<file path="src/rtl/i2d_muldiv_pkg.sv">
// Shared definitions for the i2d iterative multiply/divide unit: opcodes,
// datapath widths and result selection.
package i2d_muldiv_pkg;

  localparam int DATA_W = 32;
  localparam int ACC_W  = 2 * DATA_W + 1;

  localparam logic [1:0] I2D_MD_MUL   = 2'b00;
  localparam logic [1:0] I2D_MD_MULHU = 2'b01;
  localparam logic [1:0] I2D_MD_DIVU  = 2'b10;
  localparam logic [1:0] I2D_MD_REMU  = 2'b11;

  function automatic logic is_div(input logic [1:0] op);
    return (op == I2D_MD_DIVU) || (op == I2D_MD_REMU);
  endfunction

  // The accumulator holds {P} for multiply and {R,Q} for divide, so the
  // answer is always either its low or its upper 32 bits.
  function automatic logic [DATA_W-1:0] md_select(input logic [1:0] op,
                                                  input logic [ACC_W-1:0] acc);
    logic [DATA_W-1:0] sel;
    case (op)
      I2D_MD_MUL:   sel = acc[DATA_W-1:0];
      I2D_MD_MULHU: sel = acc[2*DATA_W-1:DATA_W];
      I2D_MD_DIVU:  sel = acc[DATA_W-1:0];
      I2D_MD_REMU:  sel = acc[2*DATA_W-1:DATA_W];
      default:      sel = acc[DATA_W-1:0];
    endcase
    return sel;
  endfunction

endpackage

</file>
<file path="src/rtl/i2d_muldiv.sv">
// Iterative 32-bit unsigned multiply / restoring divide, one bit per cycle,
// with a single shared 33-bit adder/subtractor and start/busy/done handshake.
module i2d_muldiv
  import i2d_muldiv_pkg::*;
(
  input  logic              clk,
  input  logic              rst,
  input  logic [DATA_W-1:0] a,
  input  logic [DATA_W-1:0] b,
  input  logic [1:0]        op,
  input  logic              start,
  input  logic              flush,
  output logic              busy,
  output logic              done,
  output logic [DATA_W-1:0] result
);

  typedef enum logic [1:0] {
    IDLE = 2'b00,
    RUN  = 2'b01,
    DONE = 2'b10
  } state_e;

  state_e            state, state_next;
  logic [4:0]        count;
  logic [ACC_W-1:0]  acc, acc_next;
  logic [DATA_W-1:0] a_q, b_q;
  logic [1:0]        op_q;
  logic              accept, div_zero, last_iter;
  logic              sub;
  logic [DATA_W:0]   add_x, add_y;
  logic [DATA_W+1:0] sum;

  assign accept    = start && !flush && (state != RUN);
  assign div_zero  = is_div(op) && (b == '0);
  assign last_iter = (state == RUN) && (count == 5'd31);

  always_comb begin
    state_next = state;
    if (flush) begin
      state_next = IDLE;
    end else begin
      case (state)
        IDLE:    if (start) state_next = div_zero ? DONE : RUN;
        RUN:     if (count == 5'd31) state_next = DONE;
        DONE:    if (start) state_next = div_zero ? DONE : RUN;
                 else state_next = IDLE;
        default: state_next = IDLE;
      endcase
    end
  end

  // Shared adder: multiply adds A to the product's upper half; divide
  // subtracts B from the shifted remainder, carry-out meaning no borrow.
  always_comb begin
    sub   = is_div(op_q);
    add_x = sub ? acc[2*DATA_W-1:DATA_W-1] : acc[ACC_W-1:DATA_W];
    add_y = sub ? ~{1'b0, b_q} : {1'b0, a_q};
    sum   = {1'b0, add_x} + {1'b0, add_y} + {{(DATA_W+1){1'b0}}, sub};
    if (sub) begin
      acc_next = {sum[DATA_W+1] ? sum[DATA_W:0] : acc[2*DATA_W-1:DATA_W-1],
                  acc[DATA_W-2:0], sum[DATA_W+1]};
    end else begin
      acc_next = {1'b0, acc[0] ? sum[DATA_W:0] : acc[ACC_W-1:DATA_W],
                  acc[DATA_W-1:1]};
    end
  end

  // Operand latch and iteration register: data only, no reset needed.
  always_ff @(posedge clk) begin
    if (accept) begin
      a_q  <= a;
      b_q  <= b;
      op_q <= op;
      acc  <= is_div(op) ? {{(DATA_W+1){1'b0}}, a} : {{(DATA_W+1){1'b0}}, b};
    end else if (state == RUN) begin
      acc <= acc_next;
    end
  end

  always_ff @(posedge clk or posedge rst) begin
    if (rst) begin
      state  <= IDLE;
      count  <= '0;
      result <= '0;
    end else begin
      state <= state_next;
      if (accept) begin
        count <= '0;
      end else if (state == RUN) begin
        count <= count + 5'd1;
      end
      if (accept && div_zero) begin
        result <= (op == I2D_MD_REMU) ? a : '1;
      end else if (last_iter && !flush) begin
        result <= md_select(op_q, acc_next);
      end
    end
  end

  assign busy = (state == RUN);
  assign done = (state == DONE);

endmodule

</file>
<file path="config.mk">
export PLATFORM = ihp-sg13g2
export DESIGN_NAME = i2d_muldiv
export DESIGN_NICKNAME = d
export VERILOG_FILES = /design/src/rtl/i2d_muldiv_pkg.sv /design/src/rtl/i2d_muldiv.sv
export SDC_FILE = /design/constraint.sdc
export NUM_CORES = 1
export LEC_CHECK = 0
export ABC_CLOCK_PERIOD_IN_PS = 7050
export BUFFER_PORTS_ARGS = -buffer_cell sg13g2_buf_2
export CAP_MARGIN = 40
export CORE_MARGIN = 24
export CORE_UTILIZATION = 45
export CTS_BUF_LIST = sg13g2_buf_8
export CTS_CLUSTER_DIAMETER = 150
export CTS_CLUSTER_SIZE = 8
export DETAILED_ROUTE_END_ITERATION = 12
export RECOVER_POWER = 50
export SYNTH_ARGS = -nofsm -noshare
export SYNTH_HDL_FRONTEND = slang
export SYNTH_SLANG_ARGS = --single-unit
export TNS_END_PERCENT = 1
</file>
<file path="constraint.sdc">
create_clock -name clk -period 7.05 [get_ports clk]
set_input_delay 0.705 -clock clk [delete_from_list [all_inputs] [get_ports clk]]
set_output_delay 0.705 -clock clk [all_outputs]
set_load 0.1 [all_outputs]
</file>
Yosys cells after proc, flatten, opt, wreduce, memory -nomap -nowiden
Cells that the tools add are included.

Input port bits: 70. Output and inout port bits: 34. Register bits: 170.

Reductions and logical operators: 17. Muxes and demuxes: 20. Add/sub/neg operators: 3. Eq/ne operators: 11. Bitwise gates (word level): 1.

Operators by type and width (count): 65-bit 2-to-1 mux (3); 33-bit 2-to-1 mux (4); 32-bit 2-to-1 mux (4); 32-bit one-hot mux with 2 select lines (1); 33-bit by 33-bit adder with 34-bit output (1); 34-bit by 1-bit adder with 34-bit output (1); 32-bit NOT with 33-bit output (1); 32-bit zero test (1); 2-bit equality test (second input constant) (5); 2-bit 2-to-1 mux (5); 5-bit 2-to-1 mux (2); 1-bit logical AND (6); 2-bit one-hot mux with 3 select lines (1); 5-bit by 1-bit adder with 5-bit output (second input constant) (1); 5-bit equality test (second input constant) (1); 2-bit by 1-bit equality test with 1-bit output (second input constant) (2); 2-bit zero test (2); 2-bit nonzero test (2); 2-bit OR reduction (2); 3-bit by 2-bit inequality test with 1-bit output (second input constant) (1); 3-bit inequality test (second input constant) (1); 1-bit logical OR (2); 2-bit by 1-bit inequality test with 1-bit output (second input constant) (1); 2-bit AND reduction (1); 1-bit zero test (1).

Depth between registers and ports, before layout
Gate-level depths: netlist of run 1.

Word-level depth: 10. Depth in mapped cells: 20. Gate-level depth less buffers: 11.

Worst setup path after synthesis of run 1
Ideal clock, no wire load.

Kind: register -> register. Start point: register op_q[1]. End point: register result[23]. Path slack: 4.783 ns. Setup time: 0.126 ns. Data arrival time: 2.141 ns. Required time: 6.924 ns. Buffers on the path: 8. Period minus slack after synthesis: 2.267 ns. Stages on the path, launching flop included: 19. Cell sequence: dfrbpq_1 buf_16 inv_4 buf_8 buf_8 mux2_1 buf_1 or4_1 buf_1 a21o_1 buf_4 a221oi_1 buf_4 a221oi_1 buf_4 or4_1 xnor2_1 a221oi_1 o21ai_1.

Word-level cells in the longest chain between the ends: 10. Elaborated cells on any way between the ends: 17.

Ends and longest elaborated chain: from (decl) (line i2d_muldiv.sv:28) `logic [1:0] op_q;`; from (signal assigned) (line i2d_muldiv.sv:74) `op_q <= op;`; 2-bit equality test (line i2d_muldiv_pkg.sv:14, i2d_muldiv_pkg.sv:22); 1-bit logical OR (line i2d_muldiv_pkg.sv:14) `return (op == I2D_MD_DIVU) || (op == I2D_MD_REMU);`; 33-bit 2-to-1 mux, on equally long branches (line i2d_muldiv.sv:57, i2d_muldiv.sv:58); 33-bit by 33-bit adder with 34-bit output (line i2d_muldiv.sv:59) `sum = {1'b0, add_x} + {1'b0, add_y} + {{(DATA_W+1){1'b0}}, sub};`; 34-bit by 1-bit adder with 34-bit output (line i2d_muldiv.sv:59); 33-bit 2-to-1 mux, on equally long branches (line i2d_muldiv.sv:64, i2d_muldiv.sv:61); 65-bit 2-to-1 mux (line i2d_muldiv.sv:60) `if (sub) begin`; 32-bit one-hot mux with 2 select lines (*) (line i2d_muldiv_pkg.sv:22) `case (op)`; 32-bit 2-to-1 mux (*) (line i2d_muldiv.sv:95) `end else if (last_iter && !flush) begin`; 32-bit 2-to-1 mux (*) (line i2d_muldiv.sv:93) `if (accept && div_zero) begin`; to (signal assigned) (line i2d_muldiv.sv:94) `result <= (op == I2D_MD_REMU) ? a : '1;`; to (signal assigned) (line i2d_muldiv.sv:96) `result <= md_select(op_q, acc_next);`; to (decl) (line i2d_muldiv.sv:15) `output logic [DATA_W-1:0] result`.

Mark *: on every way between the ends. The rest lies on a longest branch, timed or not. The select of a mux whose other input is x is not followed. A chain may end at the register's enable or synchronous reset.

Worst setup path after layout of run 1
Start point: register op_q[1]. End point: register acc[33].

Word-level cells in the longest chain between the ends: 9. Elaborated cells on any way between the ends: 12.

Ends and longest elaborated chain: 2-bit equality test (line i2d_muldiv_pkg.sv:14); 1-bit logical OR (*) (line i2d_muldiv_pkg.sv:14); 33-bit 2-to-1 mux, on equally long branches (line i2d_muldiv.sv:57, i2d_muldiv.sv:58); 33-bit by 33-bit adder with 34-bit output (line i2d_muldiv.sv:59); 34-bit by 1-bit adder with 34-bit output (line i2d_muldiv.sv:59); 33-bit 2-to-1 mux, on equally long branches (line i2d_muldiv.sv:64, i2d_muldiv.sv:61); 65-bit 2-to-1 mux (*) (line i2d_muldiv.sv:60); 65-bit 2-to-1 mux (*) (line i2d_muldiv.sv:76) `end else if (state == RUN) begin`; 65-bit 2-to-1 mux (*) (line i2d_muldiv.sv:71) `if (accept) begin`; to (signal assigned) (line i2d_muldiv.sv:75) `acc <= is_div(op) ? {{(DATA_W+1){1'b0}}, a} : {{(DATA_W+1){1'b0}}, b};`; to (signal assigned) (line i2d_muldiv.sv:77) `acc <= acc_next;`; to (decl) (line i2d_muldiv.sv:26) `logic [ACC_W-1:0] acc, acc_next;`.

Marks and branches as above.

==> results.sh, run 1 <==
export IMPL_synth_top_cells_by_area="dfrbpq_1, mux2_1, o21ai_1, nand2_1, buf_1"
export IMPL_cap_violations=0
export IMPL_viasPerCell=6.626
export IMPL_min_period_over_period_pct=54.66
export IMPL_setup_viol=0
export IMPL_drv_slew=0
export IMPL_portBuffers=103
export IMPL_cts_inserted_buffers=49
export IMPL_rsz0062_at_grt="no"
export IMPL_start_util_pct=46.02
export IMPL_maxSlewHeadroom_pct=74.50
export IMPL_dpl_cell_count=2020
export IMPL_yosys_warnings=1
export IMPL_worst_pin_slew_ns=0.6395
export IMPL_ys_flop_type="dfrbpq_1"
export IMPL_critPathArrivalTime_ns=4.03
export IMPL_io_pins=104
export IMPL_die_area_sq_um=82570
export IMPL_grt_max_degree=17
export IMPL_yosysTopAreaCell="dfrbpq_1"
export IMPL_fin_ws_ns=3.197
export IMPL_hold_buffers=0
export IMPL_place_ws_ns=3.332
export IMPL_yosysSeqAreaShare_pct=32.31
export IMPL_hold_viol=0
export IMPL_metal4_length_mm=3.658
export IMPL_crit_required_ns=7.22
export IMPL_diodes=0
export IMPL_tap_cells=0
export IMPL_end_kind="flop"
export IMPL_antenna_found_initial=0
export IMPL_hpwl_mm=55.19
export IMPL_synth_area_per_cell_sq_um=13.84
export IMPL_cts_root_buf="buf_8"
export IMPL_wl_metal3_mm=34.28
export IMPL_core_sq_um=56020
export IMPL_wl_per_cell_um=32.59
export IMPL_remaining_drc_errors=0
export IMPL_overflow=0
export IMPL_cts_tree="done"
export IMPL_cp_start_kind="flop"
export IMPL_cts_buffer_depth=3
export IMPL_fin_cells=2079
export IMPL_cp_max_fo=8
export IMPL_synthCells=1863
export IMPL_grtUsageTotal_pct=10.69
export IMPL_dr_pass1_iters=5
export IMPL_peakVddDrop_mv=8.553
export IMPL_period_needed_ns=3.853
export IMPL_drt_wl_total_mm=67.76
export IMPL_drt_initial_drc_count=948
export IMPL_cts_sinks=170
export IMPL_gp_congestion=0.5167
export IMPL_die_h_um=287.3
export IMPL_crit_type="flop to flop"
export IMPL_syn_cell_area_sq_um=25780
export IMPL_die_w_um=287.3
export IMPL_postCtsSetupBuffers=0
export IMPL_min_path_type="flop to flop"
export IMPL_wl_metal2_mm=29.67
export IMPL_synth_cell_type_count=37
export IMPL_violations="max-fanout violations"
export IMPL_ant_nets=0
export IMPL_vias=13780
export IMPL_fmax_mhz=259.5
export IMPL_p_leak_nw=1880
export IMPL_setup_tns_ns=0
export IMPL_drive_gt1_share_pct=5.868
export IMPL_skew_ns=0.008647
export IMPL_area_growth_pct=7.475
export IMPL_htreeDepth=5
export IMPL_drv_fanout=1
export IMPL_powerDensity_nw_per_um2=161.0
export IMPL_postCtsResizedCells=0
export IMPL_yosysTopAreaCellShare_pct=32.31
export IMPL_clk_latency_ns=0.31
export IMPL_ys_ff_latch=170
export IMPL_nets=2141
export IMPL_grt_pass1_vias=13620
export IMPL_grt_pass1_wl_mm=99.85
export IMPL_rows=62
export IMPL_cts_reportedPaths_clkPinSlew_ns=0.03
export IMPL_status="complete, but fails checks"
## kinds of logic after synthesis
group | synth area share [%]
buffers and inverters | 9.657
and+or+nand+nor | 24.60
muxes | 10.08
xor gates and xnor gates | 6.138
DFF | 32.31
other | 0.02815
AOI/OAI and AO/OA | 17.19
## where the power goes
group / internal [W] / total (W) / switching [W]
combinational: 0.000780 / 0.00188 / 0.00110
clock: 0.000513 / 0.000832 / 0.000317
sequential: 0.00156 / 0.00175 / 0.000190
total: 0.00286 / 0.00446 / 0.00160
## state kept, by name, summed over array words and instances (netlist names)
register	flops
result	32
acc	65
state	2
op_q	2
count	5
a_q	32
b_q	32
## synthesized netlist by cell type (9+ instances only)
master    count
nor3_1       26
nand2b_1     49
dfrbpq_1    170
buf_2        42
xor2_1       43
nor2b_1      50
xnor2_1      66
nand3b_1     36
a221oi_1     38
or4_1         9
nor4_1       21
a22oi_1      35
a21oi_1     107
nor2_1      113
mux2_1      139
buf_1       162
inv_1        39
a21o_1       38
or2_1        21
or3_1        13
and2_1       45
o21ai_1     224
buf_4        22
and3_1       15
nand3_1      84
nand2_1     217
nand4_1      14
## cells in the final DEF (no fill, tap or decap), types with 2 or more instances in the layout
master and instances:
or3_1 13, nand3b_1 36, and4_1 6, and2_1 45
nor2b_1 50, nor4_1 21, nor3_1 26, and3_1 15
tiehi 131, buf_2 68, xor2_1 43, buf_8 49
or2_1 21, o21ai_1 224, a21oi_1 107, inv_1 49
mux4_1 2, nand2_1 217, dfrbpq_1 170, nand4_1 14
mux2_1 139, or4_1 9, buf_1 196, xnor2_1 66
a221oi_1 38, nand3_1 84, nor2_1 113, a22oi_1 35
a21o_1 38, nand2b_1 49
## worst paths after layout
check,depth (start not counted),end,from,slack [ns]
max,16,acc[33],op_q[1],3.20
min,1,count[2],count[2],0.30
max reg2reg,16,acc[33],op_q[1],3.20
min reg2reg,1,count[2],count[2],0.30
max in group asynchronous,4,result[3],rst,5.67
min in group asynchronous,2,state[0],rst,0.75
## metrics by stage
step / utilization, % / hold slack [ns] / area, sq um / power [W]
6_report: 49.46 / 0.2951 / 27710 / 0.004462
5_1_grt: 49.46 / 0.3184 / 27710 / 0.004690
4_1_cts: 49.57 / 0.2988 / 27770 / 0.004413
3_5_place_dp: 47.41 / 0.2882 / 26560 / 0.003577
3_3_place_gp: 47.41 / 0.2861 / 26560 / 0.003559
2_1_floorplan: - / 0.2722 / 26720 / 0.003231
## per-layer routing
layer | GRT usage, % | share of wire, % | vias to the layer above
Metal5 | 0 | 0.22 | -
Metal4 | 0.3804 | 5.4 | 17
Metal3 | 19.58 | 51 | 527
Metal2 | 23.12 | 44 | 6429
Metal1 | - | - | 6803
## critical path, cell delays in order, from the launching register on
cell	delay, ns
dfrbpq_1	0.23
inv_4	0.04
buf_1	0.18
buf_1	0.21
mux2_1	0.23
a221oi_1	0.19
o21ai_1	0.32
a21o_1	0.25
a221oi_1	0.52
a221oi_1	0.47
buf_1	0.21
buf_1	0.18
buf_1	0.20
nor2_1	0.11
xor2_1	0.13
a21oi_1	0.11
o21ai_1	0.12
## layout make-up
class | instances | area [sq um]
clock inverters | 10 | 54.43
fillers | 3436 | 28320
tie cells | 131 | 950.7
flip-flops and latches | 170 | 8328
repair buffers | 264 | 2039
clock buffers | 49 | 1156
inverters | 40 | 223.2
multi-input cells | 1415 | 14950
No activity file was read; power rests on OpenSTA's default activity.
==> inputs of run 2 (changes only) <==
Settings changed: ABC_CLOCK_PERIOD_IN_PS 7050 to 3730.
Clock period 7.05 ns to 3.73 ns, I/O delays scaled along.
==> results.sh, run 2 (synthesized netlist as in run 1, its figures left out) <==
export IMPL_status="complete, but fails checks"
export IMPL_violations="max-fanout violations"
export IMPL_regMostFlops="acc"
export IMPL_drv_slew=0
export IMPL_peakVddDrop_mv=5.464
export IMPL_diodes=0
export IMPL_cp_max_fo=8
export IMPL_critPathArrivalTime_ns=3.42
export IMPL_drive_gt1_share_pct=5.981
export IMPL_path_buf_inv=7
export IMPL_final_common_cell="o21ai_1"
export IMPL_postCtsResizedCells=0
export IMPL_die_area_sq_um=82570
export IMPL_skew_ns=0.006963
export IMPL_setup_tns_ns=0
export IMPL_cts_reportedPaths_clkPinSlew_ns=0.03
export IMPL_maxSlewHeadroom_pct=80.06
export IMPL_p_int_w=0.005407
export IMPL_switching_power_w=0.003024
export IMPL_critPathSlowestCell="dfrbpq_1"
export IMPL_end_kind="flop"
export IMPL_seq_area_sq_um=8328
export IMPL_crit_top_cell="buf_1"
export IMPL_hpwl_mm=55.77
export IMPL_viasPerCell=6.648
export IMPL_multi_input_area_sq_um=14950
export IMPL_rows=62
export IMPL_worst_pin_slew_ns=0.5000
export IMPL_cts_root_buf="buf_8"
export IMPL_min_period_over_period_pct=87.16
export IMPL_fin_util_pct=49.61
export IMPL_p_leak_nw=1880
export IMPL_htreeDepth=5
export IMPL_grt_max_degree=17
export IMPL_swShare_pct=35.86
export IMPL_whs_path_depth=2
export IMPL_fillers=3393
export IMPL_grt_pass1_vias=13730
export IMPL_ant_nets=0
export IMPL_p_seq_share_pct=39.3
export IMPL_hold_viol=0
export IMPL_clkPwrFrac_pct=18.6
export IMPL_cts_inserted_buffers=49
export IMPL_area_growth_pct=7.806
export IMPL_nets=2152
export IMPL_postCtsSetupBuffers=0
export IMPL_period_needed_ns=3.251
export IMPL_min_path_type="input pin to flop"
export IMPL_fmax_mhz=307.6
export IMPL_gp_congestion=0.5430
export IMPL_crit_required_ns=3.90
export IMPL_cts_buffer_depth=3
export IMPL_rr_worst_depth=18
export IMPL_setup_viol=0
export IMPL_crit_type="flop to flop"
export IMPL_die_h_um=287.3
export IMPL_remaining_drc_errors=0
export IMPL_wl_per_cell_um=32.70
export IMPL_cts_sinks=170
export IMPL_vias=13900
export IMPL_dr_pass1_iters=4
export IMPL_io_pins=104
export IMPL_cap_violations=0
export IMPL_start_util_pct=46.02
export IMPL_hold_buffers=0
export IMPL_largest_register_ffs=65
export IMPL_final_cell_mix="o21ai_1, nand2_1, buf_1"
export IMPL_antenna_found_initial=0
export IMPL_path_delay_family="buffers and inverters"
export IMPL_clk_latency_ns=0.31
export IMPL_drt_initial_drc_count=982
export IMPL_grtUsageTotal_pct=10.80
export IMPL_cts_tree="done"
export IMPL_cp_slowest_stage_delay_ns=0.28
export IMPL_tap_cells=0
export IMPL_core_sq_um=56020
export IMPL_cp_start_kind="flop"
export IMPL_drv_fanout=1
export IMPL_grt_pass1_wl_mm=101.3
export IMPL_crit_cells=18
export IMPL_powerDensity_nw_per_um2=303.4
export IMPL_overflow=0
export IMPL_drt_wl_total_mm=68.35
export IMPL_rsz0062_at_grt="no"
export IMPL_portBuffers=103
export IMPL_die_w_um=287.3
export IMPL_critical_path_cell_chain="buf_1 -> buf_1 -> buf_1 -> buf_1 -> nor2b_1 -> a22oi_1 -> o21ai_1 -> a221oi_1 -> nor2_1 -> or2_1 -> a221oi_1 -> buf_2 -> buf_2 -> buf_1 -> nand2b_1 -> xnor2_1 -> a22oi_1 -> o21ai_1"
export IMPL_combPwrFrac_pct=42.1
[run 2: metrics by stage]
stage	area (sq um)	hold WS [ns]	worst slack, ns	cells	power [W]
2_1_floorplan	26720	0.2722	1.463	1993	0.006107
3_3_place_gp	26640	0.2922	0.6980	2031	0.006726
3_5_place_dp	26640	0.3029	0.5719	2031	0.006771
4_1_cts	27850	0.1988	0.5394	2090	0.008347
5_1_grt	27790	0.1961	0.1853	2090	0.008880
6_report	27790	0.2270	0.4790	2090	0.008433
[run 2: area by class of cell]
type / instances / share of cell area, %
multi-input cells: 1415 / 53.81
clock buffers: 49 / 4.159
flip-flops and latches: 170 / 29.97
repair buffers: 275 / 7.645
tie cells: 131 / 3.421
clock inverters: 10 / 0.1959
inverters: 40 / 0.8030
[run 2: final timing paths]
kind                           from          to  slack, ns
setup / recovery            op_q[1]   result[0]       0.48
hold / removal                flush    state[0]       0.23
setup reg to reg            op_q[1]   result[0]       0.48
hold reg to reg            count[2]    count[2]       0.32
max in group asynchronous       rst   result[6]       2.53
min in group asynchronous       rst  result[31]       0.40
[run 2: power groups by stage]
stage / registers (W) / clock network, W / logic, W
floorplan: 0.00306 / 0 / 0.00305
global placement: 0.00331 / 0 / 0.00341
detailed placement: 0.00332 / 0 / 0.00345
CTS: 0.00330 / 0.00157 / 0.00348
global route: 0.00336 / 0.00166 / 0.00387
finish: 0.00331 / 0.00157 / 0.00355
[run 2: metal layers]
layer	part of all wire, %	routed length, um	global-route usage (%)	vias up
Metal5	0.040	27	0	-
Metal2	44	29960	23.51	6472
Metal3	50	34110	19.33	586
Metal4	6.2	4249	0.7713	8
Metal1	-	-	-	6829
[run 2: worst register-to-register path, stage delays in order, from the launching register on]
cell and delay (ns):
dfrbpq_1 0.28, buf_1 0.23, buf_1 0.17, buf_1 0.19, buf_1 0.18, nor2b_1 0.06
a22oi_1 0.09, o21ai_1 0.08, a221oi_1 0.28, nor2_1 0.12, or2_1 0.16, a221oi_1 0.25
buf_2 0.22, buf_2 0.15, buf_1 0.21, nand2b_1 0.13, xnor2_1 0.11, a22oi_1 0.10
o21ai_1 0.11
